==> config.mk <==
export PLATFORM = ihp-sg13g2
export DESIGN_NAME = corr_sweep_sched
export DESIGN_NICKNAME = d
export VERILOG_FILES = /design/src/rtl/corr_pkg.sv /design/src/rtl/corr_lag_counter.sv /design/src/rtl/corr_sweep_sched.sv
export SDC_FILE = /design/constraint.sdc
export NUM_CORES = 1
export LEC_CHECK = 0
export ABC_AREA = 0
export BUFFER_PORTS_ARGS = -buffer_cell sg13g2_buf_2
export CORE_UTILIZATION = 54
export CTS_BUF_LIST = sg13g2_buf_4
export DETAILED_ROUTE_END_ITERATION = 7
export HOLD_SLACK_MARGIN = 0.08
export PLACE_DENSITY_LB_ADDON = 0.2
export SLEW_MARGIN = 20
export SYNTH_ARGS = -nofsm -noshare
export SYNTH_HDL_FRONTEND = slang
export SYNTH_SLANG_ARGS = --single-unit
==> constraint.sdc <==
create_clock -name clk -period 1.5 [get_ports clk]
set_input_delay 0.3 -clock clk [delete_from_list [all_inputs] [get_ports clk]]
set_output_delay 0.3 -clock clk [all_outputs]
set_load 0.01 [all_outputs]
==> src/rtl/corr_pkg.sv <==
// corr_pkg: shared constants and state encoding for the correlator sweep scheduler
package corr_pkg;
  localparam int DW = 8;
  localparam int DEPTH = 128;
  localparam int AW = 7;
  localparam int SWEEP_LAT = 2;
  localparam logic [7:0] OVR_MAX = 8'd255;
  typedef enum logic [2:0] {IDLE, WAIT, LAT, SWEEP, FRAME_END} state_t;
endpackage

==> src/rtl/corr_lag_counter.sv <==
// corr_lag_counter: loadable down-counter shared by the latency wait and the lag sweep
module corr_lag_counter
  import corr_pkg::*;
(
  input  logic          clk,
  input  logic          rst_n,
  input  logic          load,
  input  logic          dec,
  input  logic [AW-1:0] load_val,
  output logic [AW-1:0] cnt,
  output logic          tc
);
  assign tc = cnt == '0;
  // load wins over decrement; the count parks at zero
  always_ff @(posedge clk or negedge rst_n)
    if (!rst_n) cnt <= '0;
    else if (load) cnt <= load_val;
    else if (dec && !tc) cnt <= cnt - 1'b1;
endmodule

==> src/rtl/corr_sweep_sched.sv <==
// corr_sweep_sched: paces sample writes into the shift RAM around lag sweeps and drives
// the accumulator bank. Optional macro CORR_WARMUP_SKIP_EN suppresses accumulation until
// the RAM has been filled with DEPTH fresh samples and adds the warm output.
module corr_sweep_sched
  import corr_pkg::*;
(
  input  logic          clk,
  input  logic          rst_n,
  input  logic          cfg_en,
  input  logic [15:0]   cfg_n_int,
  input  logic          sample_vld,
  input  logic [DW-1:0] sample_in,
  output logic [DW-1:0] sram_din,
  output logic          sram_sin,
  output logic          acc_en,
  output logic          acc_clr,
  output logic [AW-1:0] lag_idx,
  output logic          frame_done,
  output logic          busy,
`ifdef CORR_WARMUP_SKIP_EN
  output logic          warm,
`endif
  output logic [7:0]    ovr_cnt
);
  state_t state;
  logic [15:0] sweep_cnt, n_lat, sweep_nxt;
  logic first, live, accept, tc, cnt_load;
  logic [AW-1:0] cnt;
  assign accept = state == WAIT && cfg_en && sample_vld;
  assign cnt_load = accept || (state == LAT && tc);
  assign sweep_nxt = sweep_cnt + 16'd1;
  corr_lag_counter u_cnt (
    .clk      (clk),
    .rst_n    (rst_n),
    .load     (cnt_load),
    .dec      (state == LAT || state == SWEEP),
    .load_val (state == WAIT ? AW'(SWEEP_LAT - 1) : AW'(DEPTH - 1)),
    .cnt      (cnt),
    .tc       (tc)
  );
`ifdef CORR_WARMUP_SKIP_EN
  logic [AW-1:0] warm_cnt;
  assign live = warm;
  // count warmup sweeps since enable; warm once DEPTH fresh samples are in the RAM
  always_ff @(posedge clk or negedge rst_n)
    if (!rst_n) begin
      warm_cnt <= '0;
      warm <= 1'b0;
    end else if (state == IDLE && cfg_en) begin
      warm_cnt <= '0;
      warm <= 1'b0;
    end else if (state == SWEEP && tc && !warm) begin
      warm_cnt <= warm_cnt + 1'b1;
      warm <= warm_cnt == AW'(DEPTH - 1);
    end
`else
  assign live = 1'b1;
`endif
  // scheduler FSM with all outputs registered alongside the state
  always_ff @(posedge clk or negedge rst_n)
    if (!rst_n) begin
      state <= IDLE;
      sweep_cnt <= '0;
      n_lat <= '0;
      first <= 1'b0;
      sram_din <= '0;
      sram_sin <= 1'b0;
      acc_en <= 1'b0;
      acc_clr <= 1'b0;
      lag_idx <= '0;
      frame_done <= 1'b0;
      busy <= 1'b0;
      ovr_cnt <= '0;
    end else begin
      sram_sin <= 1'b0;
      frame_done <= 1'b0;
      if (sample_vld && state inside {LAT, SWEEP, FRAME_END} && ovr_cnt != OVR_MAX) ovr_cnt <= ovr_cnt + 8'd1;
      case (state)
        IDLE: if (cfg_en) begin
          state <= WAIT;
          ovr_cnt <= '0;
          sweep_cnt <= '0;
          first <= 1'b1;
        end
        WAIT: if (!cfg_en) state <= IDLE;
        else if (sample_vld) begin
          state <= LAT;
          busy <= 1'b1;
          sram_sin <= 1'b1;
          sram_din <= sample_in;
          if (first) n_lat <= cfg_n_int == '0 ? 16'd1 : cfg_n_int;
        end
        LAT: if (tc) begin
          state <= SWEEP;
          acc_en <= live;
          acc_clr <= live && first;
          lag_idx <= AW'(DEPTH - 1);
        end
        SWEEP: if (!tc) lag_idx <= lag_idx - 1'b1;
        else begin
          acc_en <= 1'b0;
          acc_clr <= 1'b0;
          lag_idx <= '0;
          if (!live) begin
            state <= cfg_en ? WAIT : IDLE;
            busy <= 1'b0;
          end else if (sweep_nxt == n_lat) begin
            state <= FRAME_END;
            frame_done <= 1'b1;
            sweep_cnt <= '0;
            first <= 1'b1;
          end else begin
            state <= cfg_en ? WAIT : IDLE;
            busy <= 1'b0;
            sweep_cnt <= sweep_nxt;
            first <= 1'b0;
          end
        end
        default: begin
          state <= cfg_en ? WAIT : IDLE;
          busy <= 1'b0;
        end
      endcase
    end
endmodule

* Word level (Yosys, flattened, before mapping)
Index checks and enable logic that the tools add are counted.
** Operators by class
- $add $sub $neg :: 4
- Bitwise gates (word level) :: 1
- Equality and inequality tests :: 13
- Reduce and logical (&&, ||, !) cells :: 24
- Mux-type cells :: 41
** Operator list (number)
- $mux 16 :: 4
- $mux 7 :: 5
- $pmux 16 s2 :: 1
- $mux 8 :: 3
- $mux 3 :: 6
- $add 16x1->16 const B :: 1
- $eq 16x16->1 :: 1
- $logic_not 16->1 :: 1
- $mux 1 :: 16
- $pmux 7 s2 :: 1
- $sub 7x1->7 const B :: 2
- $ne 2x2->1 const B :: 6
- $pmux 3 s4 :: 1
- $reduce_and 3->1 :: 3
- $add 8x1->8 const B :: 1
- $ne 8x8->1 const B :: 1
- $reduce_and 4->1 :: 2
- $logic_not 7->1 :: 1
- $eq 3x2->1 const B :: 2
- $logic_and 1x1->1 :: 6
- $pmux 1 s2 :: 3
- $reduce_bool 2->1 :: 3
- $reduce_and 5->1 :: 1
- $eq 3x1->1 const B :: 1
- 10 further kinds :: 11
** Storage, ports and cells
- Word-level logic and storage cells :: 96
- Register bits after elaboration :: 71
- Input port bits :: 28
- Output and inout port bits :: 28

* Longest topological paths before layout
Gate-level depths: netlist of the first run.
- Word-level depth :: 7
- Depth in mapped cells :: 12
- Mapped depth without buffers :: 7

* Modules after synthesis
A second synthesis of the first run with hierarchy kept.
** Second synthesis, totals
- Cell total of the unflattened synthesis :: 434
- Area total of the unflattened synthesis :: 7271.8 um^2
** Modules (own cells, without submodules)
- corr_sweep_sched :: instances 1, area an instance 6520.8 um^2, cells an instance 385, seq. area each 3135.3 um^2
- corr_lag_counter :: instances 1, area an instance 751.0 um^2, cells an instance 49, seq. area each 342.9 um^2

* Worst setup path after synthesis of the first run
No wires, ideal clock.
- Path kind :: reg2reg
- Start :: register sweep_cnt[3]
- End :: register sweep_cnt[5]
- Library setup time :: 0.119 ns
- Data arrival time :: 1.466 ns
- Stages on the path, launching flop included :: 13
- Setup slack :: -0.085 ns
- Period minus slack after synthesis :: 1.585 ns
- Path through :: dfrbpq_1 buf_16 and4_1 buf_2 and4_1 buf_1 xnor2_1 nor4_1 and4_1 buf_2 buf_8 a22oi_1 a21o_1
** Between the ends
- Word-level cells in the longest chain between the ends :: 5
** RTL lines
- start: declaration :: RTL line corr_sweep_sched.sv:26 : logic [15:0] sweep_cnt, n_lat, sweep_nxt;
- start signal: assignment :: RTL line corr_sweep_sched.sv:115 : sweep_cnt <= sweep_nxt;
- $add 16x1->16 (*) :: RTL line corr_sweep_sched.sv:31 : assign sweep_nxt = sweep_cnt + 16'd1;
- $eq 16x16->1 :: RTL line corr_sweep_sched.sv:107 : end else if (sweep_nxt == n_lat) begin
- $mux 16 (*) :: RTL line corr_sweep_sched.sv:107
- $mux 16 (*) :: RTL line corr_sweep_sched.sv:99 : SWEEP: if (!tc) lag_idx <= lag_idx - 1'b1;
- $pmux 16 s2 (*) :: RTL line corr_sweep_sched.sv:78 : case (state)
Every way passes the cells marked *; elsewhere a longest branch is shown, timed or not. The select of a mux whose other input is x is not followed.
A chain may end at the register's enable or synchronous reset.

* Worst setup path after layout of the first run
- Start :: register sweep_cnt[2]
- End :: register sweep_cnt[2]
Same word-level chain as after synthesis.

==> results.md, run 1 <==
* Sink Count at 71
* Synthesized cell area at roughly 0.0077 sq mm
* Initial core utilization at 0.551
* Highest clock rate at 635 MHz
* Vias in the first global route at 3,584
* Metal3 Wirelength at 5800 um
* Die Wd at 154 um
* Hold Path Sink: sram_din[0]$_DFFE_PN0P_
* RR Endpoint: sweep_cnt[2]$_DFFE_PN0P_
* Avg Inst Size Synth at 17.4 sq um
* Top cells by count, synth: dfrbpq_1 (71), mux2_1 (26), inv_1 (25), o21ai_1 (23)
* Metal2 wire length at ~7300 um
* Slew Viols, Final at 0
* GRT Total Usage at 0.0798
* Seq pwr share at 0.559
* DR pass1 iterations at 4
* First-pass GRT wire length at approximately 22,000 um
* Least-Margin Pin Slew at 278 ps
* Leading area contributor after synthesis: dfrbpq_1
* Max-fanout violation count at 1
* HPWL after DPL at 10,300 um
* RD Place Congestion at roughly 0.49
* Unique masters post-synth at 35
* Setup CP Type: reg -> reg
* Switch Pwr at 0.00185 W
* Die Ht at between 150 and 200 um
* Post-synth net total at 467
* Via density at about 6.2
* Register area share after synthesis at 0.454
* Core ar. at 0.0139 sq mm
* Clock skew at 9.91 ps
* Ys Warns at 1
* Clock Latency Late Sink at 290 ps
* # setup viols final at 17
* Layout net count at 601
* CTS clk-pin slew, worst paths at approximately 40 ps
* Diodes inserted at 0
* Synth Register Bits at 71
* Via count at 3,619
* Reg2reg start: sweep_cnt[2]$_DFFE_PN0P_
* Outcome: finished, violations left
* CTS max path bufs at 2
* Flop2flop setup slack at -80 ps
* Uppermost layer routed: Metal5
* Pleak at 374 nW
* Crit path launch type: register
* TAP cells at 0
* Area fraction of the dominant cell type after synthesis at 0.454
* Sw Ratio at 0.270
* Placed cell area at 0.00817 sq mm
* Crit share post-route at 1.05
* Number of buffers created by CTS at 17
* Internal power at 0.00501 W
* Routed Wire Length at about 14,000 um
* IO Count at 56
* Post-route cell area at about 0.0088 sq mm
* Detailed router's first-iteration violation count at around 200
* Die Area at 0.0237 sq mm
* Max FO, Critical Path at 7
* Pwr Density at roughly 780 mW/mm^2
* Endpoints failing hold at 0
* Dominant synthesized flop cell: dfrbpq_1
* Number of H-tree levels at 4
* Initial antenna violation count at 0
* Worst EP arrival at 1740 ps
* Post-Syn Instances at about 440
* Min Tclk post-route at approximately 1600 ps
* Min-delay src: sample_in[0]
* R2R depth at 9
* Root Driver: buf_4
* CTS tree: built
* Grt ovf at 0
* Hold Crit Depth at 2
* Max-Cap Viols at 0
* Largest net degree at the start of global routing at 17
* Share of layout cells above drive strength 1 at 0.200
* Pre-CTS setup slack at -133 ps
* Most common cell in the netlist: dfrbpq_1
* Clock power share at 0.128
* RSZ-0062 raised after global routing: yes
* Combinational power share at 0.313
* Metal4 wire length at 539 um
* Failing checks: max-fanout violations, negative setup slack
* CP required at 1660 ps
* # DRC at 0
* Synth area leaders: dfrbpq_1 (45%), mux2_1 (6.2%), buf_8 (3.4%), a21o_1 (3.0%), xnor2_1 (2.8%)
* Setup crit end kind: register
* Slew HR at 0.889
* # rows at 31
* Final WS setup at -75.8 ps
* Worst vdd ir at 19.2 mV
* Final ANT Viol Nets at 0
* Hold/Removal Path Class: in -> reg
* Routed wire per std cell at 23.5 um
* Port Buffers at between 50 and 60
* Layout area overhead at 14.3%
* Total power at 0.00685 W
## critical path, stage by stage (launching register included)
cell and delay, ps:
dfrbpq_2 210, nand4_1 120, buf_2 120, nor4_2 220
mux4_1 190, a22oi_1 130, nor2b_2 120, buf_1 100
a21oi_2 110, a21o_1 140
## layout by cell type, fill, tap and decap left out, types with 3 or more instances in the layout
master / n
xnor2_1: 15
buf_4: 21
xor2_1: 11
a21o_1: 18
dfrbpq_2: 8
buf_8: 6
a21oi_1: 13
nand2_1: 18
a221oi_1: 4
inv_1: 34
nor4_1: 8
nor3_1: 16
dfrbpq_1: 63
and4_1: 5
a22oi_1: 20
or3_1: 4
nand4_1: 13
o21ai_1: 23
nand2b_1: 10
a21oi_2: 3
nor2b_1: 7
nor4_2: 5
buf_1: 79
nand3_1: 22
nand3b_1: 7
and2_1: 8
nor2_1: 22
or2_1: 9
buf_2: 66
mux2_1: 26
and3_1: 6
## flip-flops by register name (all words and copies together) (netlist names)
name        cells
acc_clr         1
sram_din        8
lag_idx         7
ovr_cnt         8
busy            1
n_lat          16
state           3
sram_sin        1
sweep_cnt      16
u_cnt.cnt       7
acc_en          1
first           1
frame_done      1
## power by group through the flow
stage / registers [W] / logic, W / clock network (W)
final: 0.00383 / 0.00214 / 0.000876
after global placement: 0.00384 / 0.00195 / 0
after detailed placement: 0.00386 / 0.00199 / 0
after CTS: 0.00384 / 0.00208 / 0.000899
after floorplan: 0.00383 / 0.00143 / 0
after global routing: 0.00391 / 0.00237 / 0.000983
## worst max path at each step
| stage | slack [ps] | depth (start not counted) | to | from |
|---|---|---|---|---|
| floorplan | -30 | 12 | sweep_cnt[5]$_DFFE_PN0P_ | sweep_cnt[6]$_DFFE_PN0P_ |
| global placement | -100 | 9 | sweep_cnt[12]$_DFFE_PN0P_ | sweep_cnt[2]$_DFFE_PN0P_ |
| detailed placement | -130 | 9 | sweep_cnt[12]$_DFFE_PN0P_ | sweep_cnt[2]$_DFFE_PN0P_ |
| CTS | -60 | 9 | sweep_cnt[4]$_DFFE_PN0P_ | sweep_cnt[0]$_DFFE_PN0P_ |
| global route | -180 | 9 | sweep_cnt[2]$_DFFE_PN0P_ | sweep_cnt[2]$_DFFE_PN0P_ |
| finish | -80 | 9 | sweep_cnt[2]$_DFFE_PN0P_ | sweep_cnt[2]$_DFFE_PN0P_ |
## layout make-up
type | count | area (sq um)
clock inverter | 9 | 49.0
timing repair buffer | 155 | 1370
multi-input combinational | 303 | 3460
fill | 704 | 5140
sequential | 71 | 3490
inverter | 25 | 136
clock buffer | 17 | 247
## logic make-up (layout without fill, tap and decap cells)
logic type,count (synthesis),in the layout,share of synthesized area
AOI/OAI and AO/OA,81,81,0.113
xor gates and xnor gates,26,26,0.0493
buffers and inverters,65,206,0.103
DFF,71,71,0.454
muxes,27,27,0.0666
and+or+nand+nor,169,169,0.214
## metrics by stage
stage	utilization	hold slack [ps]	cells	setup TNS, ps
after floorplan	-	268	439	-294
after global placement	0.588	273	536	-1690
after detailed placement	0.588	290	536	-2060
after CTS	0.621	189	571	-627
after global routing	0.630	164	580	-2700
final	0.630	208	580	-520
## timing repair
action | 4_1_cts | 5_1_grt
setup buffers | 9 | 9
setup endpoints to repair | 21 | 27
resized for setup | 16 | 10
hold buffers | 0 | 0
pin swaps | 15 | 16
## layer usage
layer | vias to the layer above | GRT usage
Metal5 | - | 0
Metal4 | 2 | 0.00193
Metal3 | 110 | 0.120
Metal2 | 1626 | 0.208
Metal1 | 1881 | -
Power figures use the tool's default switching activity.
==> run 2: changes to the inputs <==
--- a/config.mk
+++ b/config.mk
@@ -5,9 +5,9 @@
 export SDC_FILE = /design/constraint.sdc
 export NUM_CORES = 1
 export LEC_CHECK = 0
-export ABC_AREA = 0
+export ABC_AREA = 1
 export BUFFER_PORTS_ARGS = -buffer_cell sg13g2_buf_2
-export CORE_UTILIZATION = 54
+export CORE_UTILIZATION = 53
 export CTS_BUF_LIST = sg13g2_buf_4
 export DETAILED_ROUTE_END_ITERATION = 7
 export HOLD_SLACK_MARGIN = 0.08
==> run 2 against run 1 <==
The run still ends with max-fanout violations, negative setup slack unresolved. Die area is 11% lower. First-iteration DRC count is 3.0% lower. Sequential cell count stayed put. Critical endpoint is now sweep_cnt[12]$_DFFE_PN0P_. Largest power group unchanged.
==> results.md, run 2 <==
* Outcome: finished, violations left
* Failing checks: max-fanout violations, negative setup slack
* Most common cell in the netlist: nand2_1
* Max-Cap Viols at 0
* Via density at 5.47
* CTS clk-pin slew, worst paths at 40 ps
* Pleak at around 260 nW
* Core ar. at 0.0116 sq mm
* Top cells by count, synth: nand2_1 (98), dfrbpq_1 (71), inv_1 (66), o21ai_1 (39), nor2_1 (37)
* Min Tclk post-route at roughly 1900 ps
* Slowest-stage cell, CP: dfrbpq_2
* Hold Buf Count CTS at 0
* CP top delay family: simple AND/OR/NAND/NOR gates
* Least-Margin Pin Slew at 232 ps
* # setup viols final at 21
* Via count at between 3,000 and 4,000
* Critical path depth at 16
* Most common cell after layout, fill and taps aside: nand2_1
* Clock Latency Late Sink at roughly 280 ps
* Ys Warns at 1
* Top flop regs: n_lat: 16 flops, sweep_cnt: 16 flops
* Pwr Density at 896 mW/mm^2
* Number of buffers created by CTS at 17
* Initial core utilization at 0.555
* Cells along the critical path: nand3_1 -> nor3_2 -> nand4_1 -> nor3_2 -> nand3_1 -> buf_2 -> nor3_2 -> nand3_1 -> nand3_1 -> nand2_2 -> nand3_1 -> nand2_2 -> nor2_2 -> inv_4 -> buf_8 -> o21ai_1
* Area fraction of the dominant cell type after synthesis at 0.539
* IO Count at 56
* Most frequent CP cell: nand3_1
* Worst EP arrival at about 2100 ps
* Crit share post-route at 1.30
* CTS tree: built
* # rows at 28
* Die Wd at roughly 150 um
* Flop2flop setup slack at -450 ps
* Hold Path Sink: n_lat[10]$_DFFE_PN0P_
* Dominant synthesized flop cell: dfrbpq_1
* Synthesized cell area at 0.00646 sq mm
* Setup CP Type: reg -> reg
* Die Ht at 145 um
* Layout net count at 615
* GRT Total Usage at 0.0807
* Initial antenna violation count at 0
* RD Place Congestion at about 0.52
* Synth Register Bits at 71
* Slew Viols, Final at 0
* Pre-CTS setup slack at -438 ps
* Most frequent cells in the layout: nand2_1 (86), inv_1 (77), buf_1 (75), dfrbpq_1 (68), buf_2 (66)
* CP required at about 1700 ps
* Sink Count at a little over 70
* TAP cells at 0
* Max-fanout violation count at 1
* First-pass GRT wire length at between 15,000 and 20,000 um
* Die Area at 0.0211 sq mm
* Post-synth net total at 456
* Grt ovf at 0
* Final WS setup at -446 ps
* Detailed router's first-iteration violation count at 192
* RSZ-0062 raised after global routing: yes
* HPWL after DPL at just over 9000 um
* Post-route cell area at 0.00810 sq mm
* Post-Syn Instances at 428
* Max FO, Critical Path at 6
* Final ANT Viol Nets at 0
* CTS max path bufs at 2
* Routed Wire Length at 11,900 um
* Crit path launch type: register
* Vias in the first global route at 3,355
* Number of H-tree levels at 4
* Unique masters post-synth at 24
* Highest clock rate at 514 MHz
* Synth area leaders: dfrbpq_1 (54%), nand2_1 (11%), inv_1 (5.6%), o21ai_1 (5.5%), nor2_1 (4.2%)
* Root Driver: buf_4
* Max stage delay on crit path at 190 ps
* Placed cell area at 0.00754 sq mm
* Hold Crit Depth at 3
* Layout area overhead at 25.5%
* Leading area contributor after synthesis: dfrbpq_1
* # DRC at 0
* Routed wire per std cell at 19.9 um
* Layout Utilization at 0.696
* Worst vdd ir at 11.7 mV
* Endpoints failing hold at 0
* Buf/Inv on CP at 3
* Hold/Removal Path Class: in -> reg
* Clock skew at 7.58 ps
* RR Endpoint: sweep_cnt[12]$_DFFE_PN0P_
* Share of layout cells above drive strength 1 at 0.220
* DR pass1 iterations at 4
* Slew HR at 0.908
* Port Buffers at 55
* Largest net degree at the start of global routing at 17
* Min-delay src: cfg_n_int[10]
* Register area share after synthesis at 0.539
* Setup crit end kind: register
* Reg2reg start: sweep_cnt[2]$_DFFE_PN0P_
* Diodes inserted at 0
* Avg Inst Size Synth at 15.1 sq um
* R2R depth at 16
[run 2: changes by cell type after synthesis, moves of 9 or more]
cell     previous run  this run
nor4_1             11         1
a22oi_1            20         0
xnor2_1            15         6
nand2_1            19        98
mux2_1             26        10
inv_1              25        66
buf_8              11         1
nor2_1             22        37
a21o_1             18         2
o21ai_1            23        39
[run 2: routing by layer]
layer / up-vias / track usage / wire (um) / share of wire
Metal4: 2 / 0 / 392 / 0.033
Metal1: 1763 / - / - / -
Metal2: 1442 / 0.213 / 6530 / 0.55
Metal3: 76 / 0.121 / 5020 / 0.42
Metal5: - / 0 / 2 / 0.00017
[run 2: stage by stage]
| stage | cells | power (W) | TNS, ps | hold slack (ps) |
|---|---|---|---|---|
| floorplan | 428 | 0.00529 | -6680 | 262 |
| global placement | 557 | 0.00614 | -6710 | 276 |
| detailed placement | 557 | 0.00624 | -8660 | 289 |
| CTS | 595 | 0.00717 | -8560 | 184 |
| global route | 600 | 0.00775 | -13270 | 169 |
| finish | 600 | 0.00726 | -8870 | 205 |
[run 2: repair_timing]
item / 4_1_cts / 5_1_grt
setup buffers: 6 / 5
setup endpoints to repair: 24 / 41
resized for setup: 8 / 32
hold endpoints to repair: 0 / 0
pin swaps: 5 / 9
[run 2: layout make-up]
type | count | area (sq um)
clock buffers | 17 | 247
clock inverters | 15 | 81.6
fillers | 591 | 3530
inverters | 67 | 377
multi-input cells | 284 | 2660
flip-flops and latches | 71 | 3480
repair buffers | 146 | 1250
[run 2: worst reg2reg max path, delay by kind of cell (launching register included)]
kind	cells	stage delay, ps
compound gates	1	80
buf+inv	3	260
flops	1	190
simple gates	12	1280
[run 2: kinds of logic after synthesis]
| kind of cell | synth area share |
|---|---|
| mux | 0.0281 |
| simple gates | 0.253 |
| compound gates | 0.0885 |
| buf+inv | 0.0666 |
| xor+xnor | 0.0247 |
| flops | 0.539 |
[run 2: worst max-delay path by stage]
stage                           endpoint  slack, ps                      from
2_1_floorplan   sweep_cnt[7]$_DFFE_PN0P_       -350  sweep_cnt[1]$_DFFE_PN0P_
3_3_place_gp    sweep_cnt[6]$_DFFE_PN0P_       -340  sweep_cnt[0]$_DFFE_PN0P_
3_5_place_dp    sweep_cnt[8]$_DFFE_PN0P_       -440  sweep_cnt[2]$_DFFE_PN0P_
4_1_cts        sweep_cnt[12]$_DFFE_PN0P_       -430  sweep_cnt[2]$_DFFE_PN0P_
5_1_grt         sweep_cnt[2]$_DFFE_PN0P_       -650  sweep_cnt[2]$_DFFE_PN0P_
6_report       sweep_cnt[12]$_DFFE_PN0P_       -450  sweep_cnt[2]$_DFFE_PN0P_
[run 2: power breakdown]
group | internal (W) | switching, W
Sequential | 0.00365 | 0.000338
Clock | 0.000442 | 0.000448
Combinational | 0.00111 | 0.00127
Total | 0.00520 | 0.00206
==> run 3: changes to the inputs <==
--- a/config.mk
+++ b/config.mk
@@ -12,6 +12,7 @@
 export DETAILED_ROUTE_END_ITERATION = 7
 export HOLD_SLACK_MARGIN = 0.08
 export PLACE_DENSITY_LB_ADDON = 0.2
+export SKIP_LAST_GASP = 1
 export SLEW_MARGIN = 20
 export SYNTH_ARGS = -nofsm -noshare
 export SYNTH_HDL_FRONTEND = slang
==> run 3 against run 2 <==
The run still ends with max-fanout violations, negative setup slack unresolved. Final cell count unchanged. Sequential power about the same. Final area about the same. Via count down 0.91%. Non-clock buffer count unchanged. Global-route usage unchanged. Sequential share of layout area about the same. Combinational power about the same. Largest power group unchanged.
==> results.md, run 3 (synthesis results as in run 2) <==
* Total power at roughly 0.0073 W
* Highest clock rate at 513 MHz
* Internal power at 0.00520 W
* Port Buffers at 55
* Metal3 Wirelength at 5030 um
* Max FO, Critical Path at 6
* Diodes inserted at 0
* CP top delay family: simple AND/OR/NAND/NOR gates
* Least-Margin Pin Slew at 232 ps
* Slew Viols, Final at 0
* Sink Count at 71
* Clock skew at 7.60 ps
* Top flop regs: n_lat: 16 flops, sweep_cnt: 16 flops
* Die Area at 0.0211 sq mm
* # rows at 28
* First-pass GRT wire length at 19,700 um
* Worst EP arrival at between 2000 and 2500 ps
* TAP cells at 0
* Cells along the critical path: nand3_1 -> nor3_2 -> nand4_1 -> nor3_2 -> nand3_1 -> buf_2 -> nor3_2 -> nand3_1 -> nand3_1 -> nand2_2 -> nand3_1 -> nand2_2 -> nor2_2 -> inv_4 -> buf_8 -> o21ai_1
* Setup CP Type: reg -> reg
* Metal4 wire length at 266 um
* Buf/Inv on CP at 3
* Hold/Removal Path Class: in -> reg
* # setup viols final at 21
* Failing checks: max-fanout violations, negative setup slack
* Layout area overhead at 25.4%
* Min Tclk post-route at 1950 ps
* Combinational power share at 0.328
* Die Ht at 145 um
* Core ar. at 0.0116 sq mm
* Clock Latency Late Sink at 290 ps
* Final ANT Viol Nets at 0
* HPWL after DPL at 9340 um
* Worst vdd ir at 11.7 mV
* Max stage delay on crit path at 190 ps
* Initial core utilization at 0.555
* Pre-CTS setup slack at -438 ps
* Setup crit end kind: register
* Sw Ratio at 0.284
* Slew HR at 0.908
* Routed wire per std cell at 19.9 um
* RSZ-0062 raised after global routing: yes
* Pleak at 261 nW
* Switch Pwr at 0.00206 W
* Detailed router's first-iteration violation count at 202
* Max-fanout violation count at 1
* Die Wd at 145 um
* Most frequent CP cell: nand3_1
* Outcome: finished, violations left
* RD Place Congestion at 0.518
* Most frequent cells in the layout: nand2_1 (86), inv_1 (77), buf_1 (75), dfrbpq_1 (68), buf_2 (66)
* Number of H-tree levels at 4
* Slowest-stage cell, CP: dfrbpq_2
* CTS tree: built
* Root Driver: buf_4
* DR pass1 iterations at 4
* Initial antenna violation count at 0
* CTS max path bufs at 2
* Pwr Density at 897 mW/mm^2
* CTS clk-pin slew, worst paths at 40 ps
* Crit share post-route at 1.30
* Grt ovf at 0
* Number of buffers created by CTS at 17
* Via density at 5.42
* Max-Cap Viols at 0
* # DRC at 0
* Hold Buf Count CTS at 0
* CP required at 1650 ps
* Clock power share at 0.123
* Most common cell after layout, fill and taps aside: nand2_1
* Metal2 wire length at 6660 um
* Endpoints failing hold at 0
* Share of layout cells above drive strength 1 at 0.218
* Final WS setup at -450 ps
* GRT Total Usage at 0.0807
* Largest net degree at the start of global routing at 17
* Layout net count at between 600 and 700
* Seq pwr share at 0.549
* IO Count at 56
* Layout Utilization at 0.696
* Routed Wire Length at 12,000 um
* Vias in the first global route at 3,355
* Crit path launch type: register
* Via count at between 3,000 and 4,000
==> run 3: cell count changes in the layout (fill, tap and decap cells not counted) <==
| cell | change |
|---|---|
| nor2_2 | -1 |
| nor2_1 | +1 |
==> run 3: timing repair <==
item | 4_1_cts | 5_1_grt
setup buffers | 6 | 5
pin swaps | 5 | 9
endpoints found under the setup margin | 24 | 41
gates resized for setup | 8 | 31
==> run 3: power groups by stage <==
stage          clock (W)  combinational (W)  sequential [W]
6_report        0.000892            0.00238         0.00399
5_1_grt          0.00101            0.00268         0.00406
4_1_cts         0.000922            0.00227         0.00398
3_5_place_dp           0            0.00224         0.00400
3_3_place_gp           0            0.00216         0.00398
2_1_floorplan          0            0.00128         0.00401
==> run 3: through the flow <==
| stage | hold slack (ps) | TNS (ps) | instance area (sq um) | instances |
|---|---|---|---|---|
| 3_3_place_gp | 276 | -6710 | 7540 | 557 |
| 5_1_grt | 169 | -13290 | 8100 | 600 |
| 4_1_cts | 184 | -8560 | 7930 | 595 |
| 6_report | 204 | -8880 | 8100 | 600 |
| 2_1_floorplan | 262 | -6680 | 6470 | 428 |
| 3_5_place_dp | 289 | -8660 | 7540 | 557 |
==> run 3: path summary, 6_finish.rpt <==
path	from	endpoint	slack, ps	cells after the start
worst min register to register	acc_clr$_DFFE_PN0P_	acc_clr$_DFFE_PN0P_	300	2
max in group asynchronous	rst_n	lag_idx[0]$_DFFE_PN0P_	790	3
min in group asynchronous	rst_n	u_cnt.cnt[0]$_DFFE_PN0P_	240	1
worst max register to register	sweep_cnt[2]$_DFFE_PN0P_	sweep_cnt[12]$_DFFE_PN0P_	-450	16
worst max-delay path	sweep_cnt[2]$_DFFE_PN0P_	sweep_cnt[12]$_DFFE_PN0P_	-450	16
worst min-delay path	sample_in[4]	sram_din[4]$_DFFE_PN0P_	200	2
==> run 3: area by class of cell <==
cell class	instances	area [sq um]
fill	592	3540
sequential	71	3480
multi-input combinational	284	2660
timing repair buffer	146	1250
inverter	67	377
clock buffer	17	247
clock inverter	15	81.6
==> run 3: per-layer routing <==
layer	vias up	share of wire	track usage
Metal5	-	0	0
Metal4	0	0.022	0
Metal3	56	0.42	0.121
Metal2	1432	0.56	0.213
Metal1	1765	-	-
